--- config.mk ---
export PLATFORM = ihp-sg13g2
export DESIGN_NAME = flag_selector
export DESIGN_NICKNAME = d
export VERILOG_FILES = /design/src/rtl/flag_selector.sv
export SDC_FILE = /design/constraint.sdc
export NUM_CORES = 1
export LEC_CHECK = 0
export BUFFER_PORTS_ARGS = -buffer_cell sg13g2_buf_2
export CAP_MARGIN = 20
export CORE_MARGIN = 22
export CORE_UTILIZATION = 40
export CTS_CLUSTER_SIZE = 7
export DETAILED_ROUTE_END_ITERATION = 7
export REMOVE_ABC_BUFFERS = 1
export SETUP_SLACK_MARGIN = 0.5
export SLEW_MARGIN = 30
export SYNTH_ARGS = -nofsm -noshare
export SYNTH_HDL_FRONTEND = slang
export SYNTH_SLANG_ARGS = --single-unit
--- constraint.sdc ---
create_clock -name i_clk -period 2.85 [get_ports i_clk]
set_input_delay 0.1425 -clock i_clk [delete_from_list [all_inputs] [get_ports i_clk]]
set_output_delay 0.1425 -clock i_clk [all_outputs]
set_load 0.02 [all_outputs]
--- src/rtl/flag_selector.sv ---
// Flag selector controller: turns raw next/prev buttons and an optional
// slideshow timer into an 8-bit flag index that only moves on frame_tick,
// so the flag index stage never tears a frame between two flags.
module flag_selector #(
    parameter int unsigned DEBOUNCE_FRAMES = 2,
    parameter int unsigned AUTO_FRAMES     = 300
) (
    input  logic       i_clk,
    input  logic       i_reset,
    input  logic       i_frame_tick,
    input  logic       i_btn_next,
    input  logic       i_btn_prev,
    input  logic       i_auto_en,
    input  logic [7:0] i_count,
    output logic [7:0] o_selector,
    output logic       o_changed
);

    // Debounce counter only has to reach DEBOUNCE_FRAMES-1 before it accepts.
    localparam int unsigned DB_W = (DEBOUNCE_FRAMES > 2) ? $clog2(DEBOUNCE_FRAMES) : 1;
    localparam logic [DB_W-1:0] DB_LAST   = DB_W'(DEBOUNCE_FRAMES - 1);
    localparam logic [9:0]      AUTO_LAST = 10'(AUTO_FRAMES - 1);

    // Pending-step FSM encoding.
    localparam logic [1:0] ST_IDLE      = 2'd0;
    localparam logic [1:0] ST_PEND_NEXT = 2'd1;
    localparam logic [1:0] ST_PEND_PREV = 2'd2;

    // Button vectors: bit 0 = next, bit 1 = prev.
    logic [1:0]      r_meta;
    logic [1:0]      r_sync;
    logic [1:0]      r_deb;
    logic [1:0]      w_deb_d;
    logic [DB_W-1:0] r_db_cnt   [2];
    logic [DB_W-1:0] w_db_cnt_d [2];
    logic [1:0]      w_press;

    logic [1:0] r_state;
    logic [1:0] w_state_base;
    logic [1:0] w_state_d;

    logic [9:0] r_auto_cnt;
    logic [9:0] w_auto_cnt_d;
    logic       w_auto_hit;

    logic       w_manual_next;
    logic       w_manual_prev;
    logic       w_manual;
    logic       w_step_next;
    logic       w_step_prev;

    logic [7:0] r_sel;
    logic [7:0] w_sel_d;
    logic [7:0] w_count_last;
    logic       r_changed;
    logic       w_changed_d;

    // Two-flop synchronizer for both asynchronous buttons.
    always_ff @(posedge i_clk) begin
        if (i_reset) begin
            r_meta <= 2'b00;
            r_sync <= 2'b00;
        end else begin
            r_meta <= {i_btn_prev, i_btn_next};
            r_sync <= r_meta;
        end
    end

    // Per-button debounce, advanced only on frame_tick.
    always_comb begin
        w_deb_d       = r_deb;
        w_db_cnt_d[0] = r_db_cnt[0];
        w_db_cnt_d[1] = r_db_cnt[1];
        if (i_frame_tick) begin
            for (int b = 0; b < 2; b++) begin
                if (r_sync[b] != r_deb[b]) begin
                    if (r_db_cnt[b] == DB_LAST) begin
                        w_deb_d[b]    = r_sync[b];
                        w_db_cnt_d[b] = '0;
                    end else begin
                        w_db_cnt_d[b] = r_db_cnt[b] + DB_W'(1);
                    end
                end else begin
                    w_db_cnt_d[b] = '0;
                end
            end
        end
    end

    // A press is a rising edge of the debounced level; releases are ignored.
    assign w_press = w_deb_d & ~r_deb;

    // Debounced levels and counters.
    always_ff @(posedge i_clk) begin
        if (i_reset) begin
            r_deb       <= 2'b00;
            r_db_cnt[0] <= '0;
            r_db_cnt[1] <= '0;
        end else begin
            r_deb       <= w_deb_d;
            r_db_cnt[0] <= w_db_cnt_d[0];
            r_db_cnt[1] <= w_db_cnt_d[1];
        end
    end

    // Pending FSM: the tick consumes the pending step, so presses seen on the
    // same tick are evaluated from IDLE and apply one frame later.
    always_comb begin
        w_state_base = i_frame_tick ? ST_IDLE : r_state;
        w_state_d    = w_state_base;
        case (w_state_base)
            ST_IDLE: begin
                if (w_press[0] && !w_press[1]) begin
                    w_state_d = ST_PEND_NEXT;
                end else if (w_press[1] && !w_press[0]) begin
                    w_state_d = ST_PEND_PREV;
                end
            end
            ST_PEND_NEXT: begin
                if (w_press[1]) begin
                    w_state_d = ST_IDLE;
                end
            end
            ST_PEND_PREV: begin
                if (w_press[0]) begin
                    w_state_d = ST_IDLE;
                end
            end
            default: w_state_d = ST_IDLE;
        endcase
    end

    // Pending-state register.
    always_ff @(posedge i_clk) begin
        if (i_reset) begin
            r_state <= ST_IDLE;
        end else begin
            r_state <= w_state_d;
        end
    end

    assign w_manual_next = i_frame_tick && (r_state == ST_PEND_NEXT);
    assign w_manual_prev = i_frame_tick && (r_state == ST_PEND_PREV);
    assign w_manual      = w_manual_next || w_manual_prev;
    assign w_auto_hit    = i_frame_tick && i_auto_en && (r_auto_cnt == AUTO_LAST);

    // Manual steps win over the slideshow; only one step per tick.
    assign w_step_next = w_manual_next || (w_auto_hit && !w_manual);
    assign w_step_prev = w_manual_prev;

    // Slideshow frame counter; a manual step restarts the dwell time.
    always_comb begin
        w_auto_cnt_d = r_auto_cnt;
        if (!i_auto_en || w_manual) begin
            w_auto_cnt_d = 10'd0;
        end else if (i_frame_tick) begin
            if (r_auto_cnt == AUTO_LAST) begin
                w_auto_cnt_d = 10'd0;
            end else begin
                w_auto_cnt_d = r_auto_cnt + 10'd1;
            end
        end
    end

    // Slideshow counter register.
    always_ff @(posedge i_clk) begin
        if (i_reset) begin
            r_auto_cnt <= 10'd0;
        end else begin
            r_auto_cnt <= w_auto_cnt_d;
        end
    end

    assign w_count_last = i_count - 8'd1;

    // Next selector: out-of-range values (empty or shrunk table) snap to 0 and
    // take precedence over any step, otherwise apply wrap-around stepping.
    always_comb begin
        w_sel_d = r_sel;
        if (i_frame_tick) begin
            if (i_count == 8'd0) begin
                w_sel_d = 8'd0;
            end else if (r_sel >= i_count) begin
                w_sel_d = 8'd0;
            end else if (w_step_next) begin
                w_sel_d = (r_sel == w_count_last) ? 8'd0 : r_sel + 8'd1;
            end else if (w_step_prev) begin
                w_sel_d = (r_sel == 8'd0) ? w_count_last : r_sel - 8'd1;
            end
        end
        w_changed_d = (w_sel_d != r_sel);
    end

    // Selector and change strobe update together so they are coincident.
    always_ff @(posedge i_clk) begin
        if (i_reset) begin
            r_sel     <= 8'd0;
            r_changed <= 1'b0;
        end else begin
            r_sel     <= w_sel_d;
            r_changed <= w_changed_d;
        end
    end

    assign o_selector = r_sel;
    assign o_changed  = r_changed;

endmodule

--- ihp-sg13g2_excerpts/config.mk ---
# Excerpt of ihp-sg13g2/config.mk
# The design's config.mk overrides what is set with ?=.
export DONT_USE_CELLS += \
sg13g2_lgcp_1 \
sg13g2_sighold \
sg13g2_slgcp_1 \
sg13g2_dfrbp_2
export MIN_ROUTING_LAYER    ?= Metal2
export MAX_ROUTING_LAYER    ?= Metal5
--- ihp-sg13g2_excerpts/tech.lef ---
# Excerpt of ihp-sg13g2/lef/sg13g2_tech.lef
LAYER Metal2
  TYPE ROUTING ;
  DIRECTION VERTICAL ;
  PITCH 0.48 ;
  WIDTH 0.20 ;
END Metal2
LAYER Metal3
  TYPE ROUTING ;
  DIRECTION HORIZONTAL ;
  PITCH 0.42 ;
  WIDTH 0.20 ;
END Metal3
LAYER Metal4
  TYPE ROUTING ;
  DIRECTION VERTICAL ;
  PITCH 0.48 ;
  WIDTH 0.20 ;
END Metal4
LAYER Metal5
  TYPE ROUTING ;
  DIRECTION HORIZONTAL ;
  PITCH 0.42 ;
  WIDTH 0.20 ;
END Metal5
# Excerpt of ihp-sg13g2/lef/sg13g2_stdcell.lef
SITE CoreSite
  CLASS CORE ;
  SIZE 0.48 BY 3.78 ;
END CoreSite
--- ihp-sg13g2_excerpts/setRC.tcl ---
# Excerpt of ihp-sg13g2/setRC.tcl
# Resistance in kohm and capacitance in pF, per um of wire. Final timing uses extracted values instead.
set_layer_rc -layer Metal2 -resistance 2.53519E-03 -capacitance 1.69121E-04
set_layer_rc -layer Metal3 -resistance 1.54329E-03 -capacitance 1.82832E-04
set_layer_rc -layer Metal4 -resistance 6.31424E-04 -capacitance 1.66454E-04
set_layer_rc -layer Metal5 -resistance 6.84051E-04 -capacitance 8.57431E-05
set_wire_rc -signal -resistance 2.07259E-03 -capacitance 1.73072E-04
set_wire_rc -clock -resistance 2.48603E-03 -capacitance 1.44812E-04
--- ihp-sg13g2_excerpts/cells.lib ---
/* Excerpt of the cell library that the flow read, with its values unchanged. It holds, for a
   selection of cell families, the type with the most instances after synthesis of the first run. It
   also covers part of the worst setup path after layout of the first run. Delay tables are given
   for some arcs of that path, cut to the rows and columns near its slews and loads. Where several
   tables fit an arc's edges, the slowest sets its delay; tables that set no delay on this path are
   left out. The other tables are samples, cut to their first index points. Other cells, attributes
   and tables are omitted. */
/* ihp-sg13g2/lib/sg13g2_stdcell_typ_1p20V_25C.lib */
library (sg13g2_stdcell_typ_1p20V_25C) {
  delay_model : table_lookup;
  capacitive_load_unit (1,pf);
  leakage_power_unit : "1pW";
  time_unit : "1ns";
  voltage_unit : "1V";
  input_threshold_pct_fall : 50;
  input_threshold_pct_rise : 50;
  nom_temperature : 25;
  nom_voltage : 1.2;
  output_threshold_pct_fall : 50;
  output_threshold_pct_rise : 50;
  slew_lower_threshold_pct_fall : 20;
  slew_lower_threshold_pct_rise : 20;
  slew_upper_threshold_pct_fall : 80;
  slew_upper_threshold_pct_rise : 80;
  operating_conditions (sg13g2_stdcell_typ_1p20V_25C) {
    process : 1;
    temperature : 25;
    voltage : 1.2;
  }
  power_lut_template (POWER_7x7ds1) {
    variable_1 : input_transition_time;
    variable_2 : total_output_net_capacitance;
  }
  lu_table_template (TIMING_DELAY_7x7ds1) {
    variable_1 : input_net_transition;
    variable_2 : total_output_net_capacitance;
  }
  power_lut_template (passive_POWER_7x1ds1) {
    variable_1 : input_transition_time;
  }
  cell (sg13g2_a21o_1) {
    area : 12.7008;
    pin (X) {
      direction : "output";
      function : "((A1*A2)+B1)";
      timing () {
        related_pin : "A2";
        timing_sense : positive_unate;
        timing_type : combinational;
        when : "!B1";
        cell_fall (TIMING_DELAY_7x7ds1) {
          index_1 ("0.0186, 0.0966");
          index_2 ("0.001, 0.0234");
          values ( \
            "0.100553, 0.165033", \
            "0.131804, 0.196942" \
          );
        }
      }
    }
    pin (A1) {
      direction : "input";
      capacitance : 0.00271758;
    }
    pin (A2) {
      direction : "input";
      capacitance : 0.00280734;
    }
    pin (B1) {
      direction : "input";
      capacitance : 0.00263163;
    }
  }
  cell (sg13g2_a21oi_1) {
    area : 9.072;
    cell_leakage_power : 114.477;
    pin (Y) {
      direction : "output";
      function : "!((A1*A2)+B1)";
    }
    pin (A1) {
      direction : "input";
      capacitance : 0.00301392;
    }
    pin (A2) {
      direction : "input";
      capacitance : 0.00304949;
    }
    pin (B1) {
      direction : "input";
      capacitance : 0.00287829;
    }
  }
  cell (sg13g2_and3_1) {
    area : 12.7008;
    pin (X) {
      direction : "output";
      function : "(A*B*C)";
      timing () {
        related_pin : "A";
        timing_sense : positive_unate;
        timing_type : combinational;
        cell_rise (TIMING_DELAY_7x7ds1) {
          index_1 ("0.0186, 0.0966, 0.174");
          index_2 ("0.001, 0.0234");
          values ( \
            "0.0899004, 0.165508", \
            "0.1217, 0.197818", \
            "0.144849, 0.222502" \
          );
        }
      }
      timing () {
        related_pin : "C";
        timing_sense : positive_unate;
        timing_type : combinational;
        cell_fall (TIMING_DELAY_7x7ds1) {
          index_1 ("0.174, 0.3294, 0.6408");
          index_2 ("0.001, 0.0234, 0.039");
          values ( \
            "0.133672, 0.194448, 0.230026", \
            "0.171955, 0.236009, 0.271603", \
            "0.224921, 0.29634, 0.33174" \
          );
        }
      }
    }
    pin (A) {
      direction : "input";
      capacitance : 0.00253572;
    }
    pin (B) {
      direction : "input";
      capacitance : 0.00251441;
    }
    pin (C) {
      direction : "input";
      capacitance : 0.00252248;
    }
  }
  cell (sg13g2_buf_1) {
    area : 7.2576;
    pin (X) {
      direction : "output";
      function : "A";
      timing () {
        related_pin : "A";
        timing_sense : positive_unate;
        timing_type : combinational;
        cell_rise (TIMING_DELAY_7x7ds1) {
          index_1 ("0.174, 0.3294, 0.6408, 1.263");
          index_2 ("0.001, 0.0234");
          values ( \
            "0.103788, 0.170779", \
            "0.132908, 0.202704", \
            "0.172056, 0.249008", \
            "0.224761, 0.315172" \
          );
        }
      }
    }
    pin (A) {
      direction : "input";
      capacitance : 0.00226339;
    }
  }
  cell (sg13g2_dfrbpq_1) {
    area : 48.9888;
    cell_leakage_power : 510.516;
    pin (Q) {
      direction : "output";
      function : "IQ";
      timing () {
        related_pin : "CLK";
        timing_sense : non_unate;
        timing_type : rising_edge;
        cell_rise (TIMING_DELAY_7x7ds1) {
          index_1 ("0.0186, 0.0966");
          index_2 ("0.001, 0.0234, 0.039");
          values ( \
            "0.156312, 0.221556, 0.264872", \
            "0.193883, 0.259702, 0.303134" \
          );
        }
      }
    }
    pin (CLK) {
      direction : "input";
      capacitance : 0.00276968;
      internal_power () {
        rise_power (passive_POWER_7x1ds1) {
          index_1 ("0.0186, 0.0966, 0.174");
          values ( \
            "0.0110468, 0.0106605, 0.0106869" \
          );
        }
      }
    }
    pin (D) {
      direction : "input";
      capacitance : 0.00141962;
    }
    pin (RESET_B) {
      direction : "input";
      capacitance : 0.00508666;
    }
    ff (IQ,IQN) {
      clear : "RESET_B'";
      clocked_on : "CLK";
      next_state : "D";
    }
  }
  cell (sg13g2_inv_1) {
    area : 5.4432;
    pin (Y) {
      direction : "output";
      function : "!(A)";
      timing () {
        related_pin : "A";
        timing_sense : negative_unate;
        timing_type : combinational;
        cell_fall (TIMING_DELAY_7x7ds1) {
          index_1 ("0.0186, 0.0966");
          index_2 ("0.001, 0.0234");
          values ( \
            "0.0198838, 0.0721482", \
            "0.0396842, 0.11785" \
          );
        }
      }
    }
    pin (A) {
      direction : "input";
      capacitance : 0.00286745;
    }
  }
  cell (sg13g2_nand2_1) {
    area : 7.2576;
    cell_leakage_power : 81.2456;
    pin (Y) {
      direction : "output";
      function : "!(A*B)";
    }
    pin (A) {
      direction : "input";
      capacitance : 0.00288593;
    }
    pin (B) {
      direction : "input";
      capacitance : 0.00297812;
    }
  }
  cell (sg13g2_nand3b_1) {
    area : 12.7008;
    pin (Y) {
      direction : "output";
      function : "!(!A_N*B*C)";
      timing () {
        related_pin : "B";
        timing_sense : negative_unate;
        timing_type : combinational;
        cell_fall (TIMING_DELAY_7x7ds1) {
          index_1 ("0.0186, 0.0966");
          index_2 ("0.0234, 0.039");
          values ( \
            "0.19242, 0.285745", \
            "0.225939, 0.319727" \
          );
        }
      }
    }
    pin (A_N) {
      direction : "input";
      capacitance : 0.00222256;
    }
    pin (B) {
      direction : "input";
      capacitance : 0.00297309;
    }
    pin (C) {
      direction : "input";
      capacitance : 0.00298984;
    }
  }
  cell (sg13g2_nor2_1) {
    area : 7.2576;
    cell_leakage_power : 82.9235;
    pin (Y) {
      direction : "output";
      function : "!(A+B)";
      internal_power () {
        related_pin : "B";
        rise_power (POWER_7x7ds1) {
          index_1 ("0.0186, 0.0966, 0.174");
          index_2 ("0.001, 0.0234, 0.039");
          values ( \
            "0.00214703, 0.00254861, 0.00255102", \
            "0.00206685, 0.00230515, 0.00233929", \
            "0.00221496, 0.00228389, 0.00230219" \
          );
        }
      }
    }
    pin (A) {
      direction : "input";
      capacitance : 0.00304068;
    }
    pin (B) {
      direction : "input";
      capacitance : 0.00291906;
    }
  }
  cell (sg13g2_o21ai_1) {
    area : 9.072;
    cell_leakage_power : 126.64;
    pin (Y) {
      direction : "output";
      function : "!((A1+A2)*B1)";
    }
    pin (A1) {
      direction : "input";
      capacitance : 0.00337155;
    }
    pin (A2) {
      direction : "input";
      capacitance : 0.0033406;
    }
    pin (B1) {
      direction : "input";
      capacitance : 0.00320963;
    }
  }
}
Word-level counts from Yosys, hierarchy flattened
Memories as Yosys holds them, arrays and structs flattened.
Cells that the tools add are included.
{"block": "classes", "div_mod_pow": 0, "muxes": 29, "order_cmp": 1, "add_sub_neg": 6, "n_eq_ne": 9, "n_reduce_logical": 18, "bitwise_logic": 4, "mul": 0, "shifts": 0}
{"op": "8-bit 2-to-1 mux", "n": 7}
{"op": "8-bit zero test", "n": 2}
{"op": "8-bit by 1-bit subtractor with 8-bit output, second input constant", "n": 2}
{"op": "2-bit 2-to-1 mux", "n": 7}
{"op": "1-bit 2-to-1 mux", "n": 13}
{"op": "10-bit by 1-bit adder with 10-bit output, second input constant", "n": 1}
{"op": "10-bit by 9-bit equality test with 1-bit output, second input constant", "n": 1}
{"op": "10-bit 2-to-1 mux", "n": 1}
{"op": "8-bit by 1-bit adder with 8-bit output, second input constant", "n": 1}
{"op": "8-bit equality test", "n": 1}
{"op": "8-bit >= comparator", "n": 1}
{"op": "8-bit != test", "n": 1}
{"op": "1-bit logical AND", "n": 7}
{"op": "2-bit one-hot mux with 3 select lines", "n": 1}
{"op": "2-bit by 1-bit equality test with 1-bit output, second input constant", "n": 2}
{"op": "2-bit equality test, second input constant", "n": 2}
{"op": "1-bit zero test", "n": 4}
{"op": "1-bit logical OR", "n": 3}
{"op": "1-bit adder, second input constant", "n": 2}
{"op": "2-bit AND", "n": 1}
{"op": "2-bit zero test", "n": 1}
{"op": "1-bit != test", "n": 2}
{"op": "2-bit NOT", "n": 1}
{"op": "1-bit bitwise OR", "n": 2}
{"op": "2-bit OR reduction", "n": 1}
{"block": "word_totals", "wordCells": 75, "latchBits": 0, "mem_bits_ro": 0, "n_memories": 1, "reg_bits": 27, "ramBits": 2}
{"memory": "r_db_cnt", "depth": 2, "width": 1, "rd": 2, "rd_clocked_by_memory_dff": 0, "write_ports": 2, "line_no": "34", "text": "logic [DB_W-1:0] r_db_cnt [2];"}

Longest topological paths before layout
Gate-level depths: netlist of the first run.
{"block": "logic_depth", "word_depth": 11, "mapped_depth": 11}

Least setup slack after synthesis of the first run
No wires, ideal clock.
{"block": "synth_timing", "path_kind": "register to register", "startpoint": "register r_sel[0] (netlist: o_selector[0])", "endpoint": "register r_changed (netlist: o_changed)", "path_buffers": 1, "setup_ns": 0.119, "t_required_ns": 2.731, "arrival_time_ns": 1.433, "stages_incl_launch_ff": 11, "slack_ns": 1.298, "path_cell_list": "dfrbpq_1 > buf_4 > nor4_1 > nand4_1 > o21ai_1 > nor2b_1 > nand4_1 > a21o_1 > a221oi_1 > a21oi_1 > a21o_1"}
{"block": "synth_via", "elab_chain_cells": 8}
{"element": "start, declared", "line_no": "52", "text": "logic [7:0] r_sel;"}
{"element": "start signal, assigned", "line_no": "200", "text": "r_sel <= w_sel_d;"}
{"element": "8-bit by 1-bit subtractor with 8-bit output / 8-bit zero test (equally long branches)", "line_no": "188", "text": "w_sel_d = (r_sel == 8'd0) ? w_count_last : r_sel - 8'd1;"}
{"element": "8-bit 2-to-1 mux", "line_no": "188"}
{"element": "8-bit 2-to-1 mux", "line_no": "187", "text": "end else if (w_step_prev) begin"}
{"element": "8-bit 2-to-1 mux", "line_no": "185", "text": "end else if (w_step_next) begin"}
{"element": "8-bit 2-to-1 mux", "line_no": "183", "text": "end else if (r_sel >= i_count) begin"}
{"element": "8-bit 2-to-1 mux", "line_no": "181", "text": "if (i_count == 8'd0) begin"}
{"element": "8-bit 2-to-1 mux", "line_no": "180", "text": "if (i_frame_tick) begin"}
{"element": "8-bit != test (*)", "line_no": "191", "text": "w_changed_d = (w_sel_d != r_sel);"}
{"element": "end signal, assigned", "line_no": "201", "text": "r_changed <= w_changed_d;"}
{"element": "end, declared", "line_no": "55", "text": "logic r_changed;"}
Mark *: on every way between the ends. The rest lies on a longest branch, timed or not.
A chain may end at the register's enable or synchronous reset.

Worst setup path in the final report of the first run
{"block": "layout_timing", "startpoint": "register r_state[1]", "endpoint": "register r_changed (netlist: o_changed)"}
{"block": "layout_via", "elab_chain_cells": 11}
{"element": "start, declared", "line_no": "38", "text": "logic [1:0] r_state;"}
{"element": "start signal, assigned", "line_no": "138", "text": "r_state <= w_state_d;"}
{"element": "2-bit by 1-bit equality test with 1-bit output / 2-bit equality test (equally long branches)", "line_no": "142, 143"}
{"element": "1-bit logical AND (on tied branches)", "line_no": "142, 143"}
{"element": "1-bit logical OR", "line_no": "144", "text": "assign w_manual = w_manual_next || w_manual_prev;"}
{"element": "1-bit zero test", "line_no": "148", "text": "assign w_step_next = w_manual_next || (w_auto_hit && !w_manual);"}
{"element": "1-bit logical AND", "line_no": "148"}
{"element": "1-bit logical OR", "line_no": "148"}
{"element": "8-bit 2-to-1 mux (*)", "line_no": "185"}
{"element": "8-bit 2-to-1 mux (*)", "line_no": "183"}
{"element": "8-bit 2-to-1 mux (*)", "line_no": "181"}
{"element": "8-bit 2-to-1 mux (*)", "line_no": "180"}
{"element": "8-bit != test (*)", "line_no": "191"}
Marks and branches as above.

Use of the excerpt's cells after synthesis of the first run
{"lib_cell": "nor2_1", "n": 31, "total_area_um2": 225.0}
{"lib_cell": "dfrbpq_1", "n": 29, "total_area_um2": 1420.7}
{"lib_cell": "nand2_1", "n": 28, "total_area_um2": 203.2}
{"lib_cell": "o21ai_1", "n": 24, "total_area_um2": 217.7}
{"lib_cell": "a21oi_1", "n": 21, "total_area_um2": 190.5}
{"lib_cell": "inv_1", "n": 19, "total_area_um2": 103.4}
{"lib_cell": "nand3b_1", "n": 8, "total_area_um2": 101.6}
{"lib_cell": "a21o_1", "n": 7, "total_area_um2": 88.9}
{"lib_cell": "and3_1", "n": 7, "total_area_um2": 88.9}
{"lib_cell": "buf_1", "n": 7, "total_area_um2": 50.8}
{"lib_cell": "other types (23)", "n": 146, "total_area_um2": 1668.7}
{"lib_cell": "all cells", "n": 327, "total_area_um2": 4359.4}

Cell delays on the worst setup path of the routed design of the first run
Loads are pin plus wire capacitance. Wire resistance can move a delay away from a plain table lookup.
{"block": "layout_path_start", "path_kind": "register to register", "launch_clk_at_ns": 0.2149}
{"lib_cell": "dfrbpq_1", "pins": "CLK to Q", "edges": "rise to rise", "input_wire_delay_ns": 0.0000, "input_transition_ns": 0.0342, "output_load_pF": 0.0191, "cell_delay_ns": 0.2166}
{"lib_cell": "nand3b_1", "pins": "B to Y", "edges": "rise to fall", "input_wire_delay_ns": 0.0002, "input_transition_ns": 0.0852, "output_load_pF": 0.0278, "cell_delay_ns": 0.2471}
{"lib_cell": "and3_1", "pins": "C to X", "edges": "fall to fall", "input_wire_delay_ns": 0.0002, "input_transition_ns": 0.2472, "output_load_pF": 0.0048, "cell_delay_ns": 0.1622}
{"lib_cell": "a22oi_1", "pins": "B2 to Y", "edges": "fall to rise", "input_wire_delay_ns": 0.0000, "input_transition_ns": 0.0330, "output_load_pF": 0.0470, "cell_delay_ns": 0.3236}
{"lib_cell": "buf_1", "pins": "A to X", "edges": "rise to rise", "input_wire_delay_ns": 0.0010, "input_transition_ns": 0.4148, "output_load_pF": 0.0200, "cell_delay_ns": 0.2046}
{"lib_cell": "and3_1", "pins": "A to X", "edges": "rise to rise", "input_wire_delay_ns": 0.0002, "input_transition_ns": 0.0947, "output_load_pF": 0.0042, "cell_delay_ns": 0.1318}
{"lib_cell": "inv_1", "pins": "A to Y", "edges": "rise to fall", "input_wire_delay_ns": 0.0000, "input_transition_ns": 0.0373, "output_load_pF": 0.0069, "cell_delay_ns": 0.0401}
{"lib_cell": "a221oi_1", "pins": "A2 to Y", "edges": "fall to rise", "input_wire_delay_ns": 0.0000, "input_transition_ns": 0.0301, "output_load_pF": 0.0053, "cell_delay_ns": 0.1615}
{"lib_cell": "nand4_1", "pins": "D to Y", "edges": "rise to fall", "input_wire_delay_ns": 0.0001, "input_transition_ns": 0.1372, "output_load_pF": 0.0047, "cell_delay_ns": 0.1484}
{"lib_cell": "a21o_1", "pins": "A2 to X", "edges": "fall to fall", "input_wire_delay_ns": 0.0000, "input_transition_ns": 0.0923, "output_load_pF": 0.0028, "cell_delay_ns": 0.1353}
{"block": "layout_capture", "arrival_time_ns": 1.9878, "t_required_ns": 2.9574, "slack_ns": 0.9697}

==> implementation parameters, run 1 <==
Parameter                              Value

Timing
  Hold Vio Cnt, Final    0
  Maximum operating frequency    532 MHz
  Accumulated negative setup slack    0 ns
  Fin. max-slew vios    0
  Min Clock Period, post-route    1.88 ns
  Max-fanout violation count    0
  Setup repair after global routing missed its margin    false
  Setup violations, final    0
  Fin crit share    66.0%
  Min Hold Slack    0.0745 ns
  Worst-case headroom to the max-slew limit    83.5%
  Worst-Margin Slew    0.415 ns
  Post-route setup slack    0.970 ns
  Clock skew after layout    0.00341 ns

Layout
  Final Net Count    404
  Fillcell total    707
  P&R area growth vs syn    9.99%
  Design Area, Final    4800 sq um
  Count of placed standard cells in the final layout, fillers left out    391
  Ratio of cells with drive above 1 in the final layout    8.70%
  N_diodes    0
  Utilization after layout    45.1%

Floorplanning
  Io pins    23
  # rows    27
  Starting density of the core    41.0%
  Vertical die dimension    148 microns
  Floorplan die area    22000 sq um
  Die width    148 microns
  Tap cells    0
  Core area    10600 sq um

Logic synthesis
  Sequential-to-total area share from yosys stat    32.6%
  Area share of the largest cell type after synthesis    32.6%
  List of most frequent post-synthesis cells    sg13g2_nor2_1, sg13g2_dfrbpq_1, sg13g2_nand2_1
  Number of instances in the synthesized netlist    327
  Library cells used by synthesis    33
  Flops & latches, synth    29
  Yosys top cell by area    sg13g2_dfrbpq_1
  Number of warning messages in the yosys log    1
  Top-count cell post-synth    sg13g2_nor2_1
  Syn Area/Cell    13.3 sq um
  Area contributors post-synth    sg13g2_dfrbpq_1, sg13g2_nor2_1, sg13g2_o21ai_1
  Cell area after synthesis    4360 sq um
  Main synth FF type    sg13g2_dfrbpq_1

Detailed routing
  DRC viols    0
  Detail Route Metal4 WL    278 microns
  Routed length per placed instance    20.9 microns
  Metal3 routed WL    3.78 mm
  Routed wire length    8.18 mm
  Number of detailed-route iterations in the first pass    4
  Metal2 layer wirelength in the final routing    4.12 mm
  Detail-routed via count per cell    6.11
  Post-route antenna net violation count    0
  Number of vias after detailed routing    2388
  Number of DRC violations after detailed-routing iteration 0    101

Global routing
  First-pass GRT wire length    13.4 mm
  Pin count of the biggest net entering global routing    9
  Overflow left after global routing    0
  Number of antenna violations at the first check in global routing    0
  Overall fraction of global-route tracks in use    5.25%
  Vias in the first global route    2355

Place
  Placement-stage cell area    4650 sq um
  Cells after DPL    379
  Worst slack at placement    0.921 ns
  Input/output buffers    22
  Routability congestion estimate from global placement    0.515
  Detailed-placement wirelength estimate    6.49 mm

Clocking
  Number of sinks on the clock net    29
  Clock insertion delay at the later pin of the skew report    0.22 ns
  Clock root buffer master    sg13g2_buf_4
  Hold_buf cts    0
  Post-CTS resize count    0
  TritonCTS clock tree    built
  Longest Clk Path Bufs    2
  Clock slew at reported path FFs    0.04 ns
  Post-CTS repair timing setup buffer count    0
  Clock buffers created by TritonCTS    9
  H-tree levels    3

Power and ir drop
  Switching pwr    0.138 mW
  Static leakage    371 nW
  Power per unit of standard cell area    174 nW/um^2
  Clock Power Share    26.0%
  Sw Ratio    16.6%
  Combinational share of power    7.2%
  Int Power    0.694 mW
  Maximum vdd ir drop    1.83 mV
  Proportion of power drawn by flip-flops and latches    66.8%
  Total power    0.833 mW

Critical path
  Critical path data arrival time    1.99 ns
  Endpoint kind of the worst setup timing path    register
  Required time at the endpoint of the critical path    2.96 ns
  Top fanout value on the critical path    8
  Startpoint class of the critical path    register
  Register-to-register setup slack    0.97 ns
  Crit Path Class    register to register

Run status
  Result of the run    complete, no violations

Run
  Count of maximum capacitance violations    0

Worst hold path
  Type of the worst min-delay path    primary input to register
## layer usage
metal,part of all wire (%),track usage (%),vias up
Metal5,0,0,-
Metal3,46,8.60,64
Metal2,50,12.9,1064
Metal1,-,-,1260
Metal4,3.4,0.0639,0
## flip-flops by register name, summed over array words and instances (netlist names)
register	cells
r_sync	2
o_selector	8
r_db_cnt	2
r_state	2
r_auto_cnt	10
r_deb	2
o_changed	1
r_meta	2
## power by group through the flow
stage / combinational (mW) / clock (mW) / sequential (mW)
floorplan: 0.0313 / 0 / 0.562
global placement: 0.0582 / 0 / 0.563
detailed placement: 0.0586 / 0 / 0.563
CTS: 0.0589 / 0.225 / 0.557
global route: 0.0669 / 0.240 / 0.556
finish: 0.0599 / 0.217 / 0.557
## worst max-delay path, stage by stage, from the launching register on
cell,delay [ns]
sg13g2_dfrbpq_1,0.22
sg13g2_nand3b_1,0.25
sg13g2_and3_1,0.16
sg13g2_a22oi_1,0.32
sg13g2_buf_1,0.20
sg13g2_and3_1,0.13
sg13g2_inv_1,0.04
sg13g2_a221oi_1,0.16
sg13g2_nand4_1,0.15
sg13g2_a21o_1,0.14
## area by class of cell
| type | instances | area [sq um] | share of cell area [%] |
|---|---|---|---|
| inverters | 19 | 103 | 2.16 |
| multi-input cells | 258 | 2550 | 53.3 |
| repair buffers | 44 | 359 | 7.49 |
| tie cells | 29 | 210 | 4.39 |
| clock inverters | 3 | 16.3 | 0.341 |
| flip-flops and latches | 29 | 1420 | 29.6 |
| clock buffers | 9 | 131 | 2.72 |
## final timing paths
path | startpoint | depth (start not counted) | to
max | r_state[1] | 9 | o_changed
min | i_btn_next | 2 | r_meta[0]
max reg2reg | r_state[1] | 9 | o_changed
min reg2reg | r_meta[1] | 1 | r_sync[1]
## layout by cell type (no fill, tap or decap), types with 9 or more instances in the layout
cell type,instances
sg13g2_buf_4,9
sg13g2_nand3_1,18
sg13g2_nand2b_1,16
sg13g2_o21ai_1,24
sg13g2_nor2b_1,11
sg13g2_buf_1,22
sg13g2_a21oi_1,21
sg13g2_buf_2,22
sg13g2_a22oi_1,15
sg13g2_dfrbpq_1,29
sg13g2_xor2_1,9
sg13g2_nand4_1,10
sg13g2_nand2_1,28
sg13g2_nor3_1,10
sg13g2_xnor2_1,12
sg13g2_tiehi,29
sg13g2_inv_1,22
sg13g2_nor2_1,31
## cells by family after synthesis
group,count (synthesis),synth area share (%)
compound gates,74,17.5
xor+xnor,21,6.99
buf+inv,39,8.66
flops,29,32.6
other cells,1,0.166
simple gates,163,34.1
(Power assumes the default switching activity.)
==> run 2: changes to the inputs <==
Clock period 2.85 ns to 1.6 ns, I/O delays scaled along.
==> implementation parameters, run 2 (synthesis gave the netlist of run 1 again) <==
Parameter                              Value

Run status
  Result of the run    finished with violations
  Violations in the final reports    setup timing

Power and ir drop
  Maximum vdd ir drop    5.58 mV (+210%)
  Power per unit of standard cell area    264 nW/um^2 (+52%)
  Total power    1.51 mW (+81%)
  Static leakage    337 nW (-9.1%)

Detailed routing
  Post-route antenna net violation count    0 (unchanged)
  Number of detailed-route iterations in the first pass    4 (unchanged)
  Routed length per placed instance    20.3 microns (-3.1%)
  Detail-routed via count per cell    5.71 (-6.5%)
  DRC viols    0 (unchanged)
  Number of vias after detailed routing    2666 (+12%)
  Routed wire length    9.47 mm (+16%)
  Number of DRC violations after detailed-routing iteration 0    171 (+69%)

Global routing
  Number of antenna violations at the first check in global routing    0 (unchanged)
  Fraction of Metal2 tracks used by global routing    14.9% (+2.0 points)
  Metal3 Use GR    9.11% (+0.51 points)
  Overflow left after global routing    0 (unchanged)
  Pin count of the biggest net entering global routing    9 (unchanged)
  Vias in the first global route    2578 (+9.5%)
  First-pass GRT wire length    14.7 mm (+9.9%)
  Routing layer with the top usage in global route    Metal2
  Metal4 Use GR    0.106% (+0.043 points)
  Overall fraction of global-route tracks in use    5.84% (+0.59 points)

Timing
  Setup violations, final    1 (+1)
  Maximum operating frequency    616 MHz (+16%)
  Fin crit share    101% (+35 points)
  Accumulated negative setup slack    -0.0222 ns (-0.0222 ns)
  Setup repair after global routing missed its margin    true
  Worst-case headroom to the max-slew limit    92.4% (+9.0 points)
  Fin. max-slew vios    0 (unchanged)
  Hold Vio Cnt, Final    0 (unchanged)
  Worst-Margin Slew    0.190 ns (-0.225 ns)
  Min Clock Period, post-route    1.62 ns (-0.258 ns)
  Min Hold Slack    0.0946 ns (+0.0202 ns)
  Max-fanout violation count    0 (unchanged)
  Clock skew after layout    0.00477 ns (+0.00136 ns)
  Post-route setup slack    -0.0222 ns (-0.992 ns)

Critical path
  Required time at the endpoint of the critical path    1.71 ns (-1.25 ns)
  Crit Path Class    register to register
  Top fanout value on the critical path    5 (-3)
  Startpoint of the worst register-to-register path    o_selector[0]
  Startpoint class of the critical path    register
  Reg2Reg Depth    11 (+2)
  Critical-path top delay cell    sg13g2_dfrbpq_2
  Register-to-register setup slack    -0.02 ns (-0.99 ns)
  Slowest Stage Delay on Critical Path    0.20 ns (-0.12 ns)
  Critical path data arrival time    1.74 ns (-0.25 ns)
  Cell breakdown of the critical path    buf_8, nand2b_1, o21ai_1, a21oi_1, a221oi_1, buf_2, a21oi_2, a21o_1, a221oi_1, a21oi_1, a21o_1
  Worst setup path start    o_selector[0]
  Endpoint kind of the worst setup timing path    register

Clocking
  TritonCTS clock tree    built
  Longest Clk Path Bufs    2 (unchanged)
  Clock insertion delay at the later pin of the skew report    0.22 ns (about the same)
  Clock root buffer master    sg13g2_buf_4
  Clock buffers created by TritonCTS    9 (unchanged)
  Clock slew at reported path FFs    0.04 ns (about the same)
  H-tree levels    3 (unchanged)
  Number of sinks on the clock net    29 (unchanged)

Floorplanning
  # rows    27 (unchanged)
  Starting density of the core    41.0% (unchanged)
  Tap cells    0 (unchanged)
  Vertical die dimension    148 microns (unchanged)
  Die width    148 microns (unchanged)
  Io pins    23 (unchanged)
  Core area    10600 sq um (unchanged)
  Floorplan die area    22000 sq um (unchanged)

Worst hold path
  Type of the worst min-delay path    primary input to register
  Hold path startpoint    i_frame_tick
  Number of stages on the worst hold path    3 (+1)

Layout
  Fillcell total    626 (-11%)
  P&R area growth vs syn    31.0%
  Multi-input combinational cell area    2710 sq um (+6.1%)
  Ratio of cells with drive above 1 in the final layout    22.1% (+13 points)
  Number of flip-flops in the largest register    10 (unchanged)
  Final Net Count    480 (+19%)
  N_diodes    0 (unchanged)
  Largest reg by FF count    r_auto_cnt
  Count of placed standard cells in the final layout, fillers left out    467 (+19%)
  Most common cell after layout, fill and taps aside    sg13g2_buf_1
  Sequential cell area    1440 sq um (+1.0%)
  Commonest cells after routing, fill and taps aside    sg13g2_buf_1, sg13g2_buf_2, sg13g2_tiehi

Place
  Input/output buffers    22 (unchanged)
  Cells after DPL    421 (+11%)
  Routability congestion estimate from global placement    0.505 (-1.9%)
  Detailed-placement wirelength estimate    6.88 mm (+5.9%)

Run
  Count of maximum capacitance violations    0 (unchanged)
[run 2: path summary, 6_finish.rpt]
path / end
setup / recovery: o_changed
hold / removal: r_auto_cnt[0]
setup reg to reg: o_changed
hold reg to reg: r_sync[0]
[run 2: repair_timing]
item                                    4_1_cts  5_1_grt
hold buffers                                  2        0
setup buffers                                22       10
resized for setup                            31       36
endpoints found under the setup margin       12       15
pin swaps                                    21       31
endpoints found under the hold margin         2        0
[run 2: routing by layer]
layer / up-vias / wire, microns
Metal1: 1410 / -
Metal2: 1172 / 5020
Metal3: 84 / 4020
Metal4: 0 / 427
Metal5: - / 0
[run 2: worst max-delay path, delay by kind of cell, from the launching register on]
kind | cells | cell delay, ns
flops | 1 | 0.20
compound gates | 8 | 1.02
simple gates | 1 | 0.06
buf+inv | 2 | 0.22
[run 2: power breakdown]
part,internal [mW],total (mW),switching (mW)
sequential,0.990,0.992,0.00276
combinational,0.0555,0.134,0.0785
clock,0.210,0.384,0.173
[run 2: final cells by class]
cell class	instances	area share [%]
Timing Repair Buffer	120	19.3
Clock buffer	9	2.29
Sequential cell	29	25.1
Tie cell	29	3.68
Inverter	19	1.87
Clock inverter	3	0.286
Multi-Input combinational cell	258	47.5
[run 2: stage by stage]
step | area (sq um) | setup WS (ns) | util (%)
2_1_floorplan | 4290 | -0.0133 | -
3_3_place_gp | 4980 | -0.0303 | 46.9
3_5_place_dp | 4980 | -0.0291 | 46.9
4_1_cts | 5450 | 0.0999 | 51.3
5_1_grt | 5710 | -0.0948 | 53.7
6_report | 5710 | -0.0222 | 53.7
==> run 3: changes to the inputs <==
Settings changed: PLACE_DENSITY_LB_ADDON set to 0.12, TNS_END_PERCENT set to 20.
==> implementation parameters, run 3 (synthesis gave the netlist of run 1 again) <==
Parameter                              Value

Critical path
  Cell family with the largest share of critical-path delay    compound AO/OA/AOI/OAI gates
  Endpoint kind of the worst setup timing path    register
  Top fanout value on the critical path    4 (-1)
  Critical path data arrival time    1.65 ns (-0.09 ns)
  Slowest Stage Delay on Critical Path    0.20 ns (about the same)
  Critical-path top delay cell    sg13g2_dfrbpq_1
  Crit Path Class    register to register
  Required time at the endpoint of the critical path    1.71 ns (about the same)
  Cell breakdown of the critical path    buf_1, xnor2_1, and3_1, a22oi_1, a21oi_2, a21oi_2, buf_1, a22oi_1, a221oi_1, nand4_1, a21o_1
  Startpoint class of the critical path    register
  Count of buffering cells on the critical path with inverters included    2 (unchanged)

Clocking
  Number of sinks on the clock net    29 (unchanged)
  Clock slew at reported path FFs    0.04 ns (about the same)
  Longest Clk Path Bufs    2 (unchanged)
  H-tree levels    3 (unchanged)
  Clock root buffer master    sg13g2_buf_4
  TritonCTS clock tree    built
  Clock insertion delay at the later pin of the skew report    0.22 ns (about the same)
  Clock buffers created by TritonCTS    9 (unchanged)

Global routing
  First-pass GRT wire length    14.8 mm (+0.24%)
  Pin count of the biggest net entering global routing    9 (unchanged)
  Number of antenna violations at the first check in global routing    0 (unchanged)
  Overall fraction of global-route tracks in use    5.82% (-0.023 points)
  Vias in the first global route    2553 (-0.97%)
  Overflow left after global routing    0 (unchanged)

Floorplanning
  Starting density of the core    41.0% (unchanged)
  Tap cells    0 (unchanged)
  Floorplan die area    22000 sq um (unchanged)
  Core area    10600 sq um (unchanged)
  # rows    27 (unchanged)
  Die width    148 microns (unchanged)
  Vertical die dimension    148 microns (unchanged)
  Io pins    23 (unchanged)

Timing
  Fin crit share    96.8% (-4.6 points)
  Max-fanout violation count    0 (unchanged)
  Setup violations, final    0 (-1)
  Worst-Margin Slew    0.225 ns (+0.0345 ns)
  Maximum operating frequency    646 MHz (+4.7%)
  Fin. max-slew vios    0 (unchanged)
  Clock skew after layout    0.00574 ns (+0.000972 ns)
  Min Clock Period, post-route    1.55 ns (-0.0733 ns)
  Worst-case headroom to the max-slew limit    91.0% (-1.4 points)
  Accumulated negative setup slack    0 ns (+0.0222 ns)
  Post-route setup slack    0.0512 ns (+0.0733 ns)
  Hold Vio Cnt, Final    0 (unchanged)
  Setup repair after global routing missed its margin    true

Place
  Detailed-placement wirelength estimate    7.37 mm (+7.2%)
  Input/output buffers    22 (unchanged)
  Worst slack at placement    -0.0242 ns (+0.00483 ns)
  Placement-stage cell area    4960 sq um (-0.36%)
  Routability congestion estimate from global placement    0.501 (-0.83%)

Detailed routing
  Number of detailed-route iterations in the first pass    4 (unchanged)
  Routed length per placed instance    20.6 microns (+1.5%)
  Detail-routed via count per cell    5.80 (+1.6%)
  Number of DRC violations after detailed-routing iteration 0    180 (+5.3%)
  Number of vias after detailed routing    2632 (-1.3%)
  DRC viols    0 (unchanged)
  Routed wire length    9.34 mm (-1.3%)
  Post-route antenna net violation count    0 (unchanged)

Layout
  Most common cell after layout, fill and taps aside    sg13g2_buf_1
  Largest reg by FF count    r_auto_cnt
  Final Net Count    467 (-2.7%)
  Number of flip-flops in the largest register    10 (unchanged)
  N_diodes    0 (unchanged)
  Fillcell total    667 (+6.5%)
  P&R area growth vs syn    24.9%
  Commonest cells after routing, fill and taps aside    sg13g2_buf_1, sg13g2_buf_2, sg13g2_nor2_1, sg13g2_tiehi, sg13g2_nand2_1
  Design Area, Final    5450 sq um (-4.7%)
  Ratio of cells with drive above 1 in the final layout    16.5% (-5.5 points)

Power and ir drop
  Total power    1.51 mW (about the same)
  Power per unit of standard cell area    277 nW/um^2 (+4.8%)
  Maximum vdd ir drop    4.16 mV (-25%)
  Static leakage    340 nW (+0.92%)

Run status
  Result of the run    complete, no violations

Run
  Count of maximum capacitance violations    0 (unchanged)

Worst hold path
  Type of the worst min-delay path    primary input to register
-- run 3: final cells by class --
| cell class | count | area (sq um) | area share [%] |
|---|---|---|---|
| multi-input cells | 258 | 2660 | 48.8 |
| flip-flops and latches | 29 | 1430 | 26.3 |
| repair buffers | 107 | 896 | 16.5 |
| tie cells | 29 | 210 | 3.87 |
| clock buffers | 9 | 131 | 2.40 |
| inverters | 19 | 103 | 1.90 |
| clock inverters | 3 | 16.3 | 0.300 |
-- run 3: path summary, 6_finish.rpt --
check	depth (start not counted)	start	endpoint	slack (ns)
min	2	i_reset	r_meta[1]	0.04
max	11	o_selector[6]	o_changed	0.05
min reg2reg	1	r_meta[0]	r_sync[0]	0.26
max reg2reg	11	o_selector[6]	o_changed	0.05
-- run 3: worst register-to-register path, delay by kind of cell, from the launching register on --
family / cells / stage delay (ns)
AO/OA/AOI/OAI: 6 / 0.68
XOR/XNOR: 1 / 0.13
buffers and inverters: 2 / 0.19
flip-flops: 1 / 0.20
AND/OR/NAND/NOR: 2 / 0.25
-- run 3: metal layers --
metal	vias to the layer above	wire, microns	global-route usage, %
Metal1	1393	-	-
Metal5	-	0	0
Metal4	0	346	0
Metal3	74	3870	8.45
Metal2	1165	5130	15.8
-- run 3: where the power goes --
part | total (mW) | internal, mW | switching, mW
registers | 0.993 | 0.989 | 0.00326
clock network | 0.390 | 0.211 | 0.179
logic | 0.126 | 0.0516 | 0.0748
total | 1.51 | 1.25 | 0.257
-- run 3: repair_timing --
item / CTS / global route
endpoints found under the hold margin: 1 / 1
hold buffers: 1 / 1
gates resized for setup: 16 / 21
setup endpoints to repair: 11 / 13
pin swaps: 14 / 30
setup buffers: 12 / 7
-- run 3: metrics by stage --
| stage | utilization (%) | std cells | hold WS (ns) |
|---|---|---|---|
| 3_5_place_dp | 46.7 | 421 | 0.236 |
| 3_3_place_gp | 46.7 | 421 | 0.234 |
| 6_report | 51.2 | 454 | 0.0383 |
| 5_1_grt | 51.2 | 454 | 0.0389 |
| 4_1_cts | 50.0 | 446 | 0.00290 |
| 2_1_floorplan | - | 335 | 0.133 |
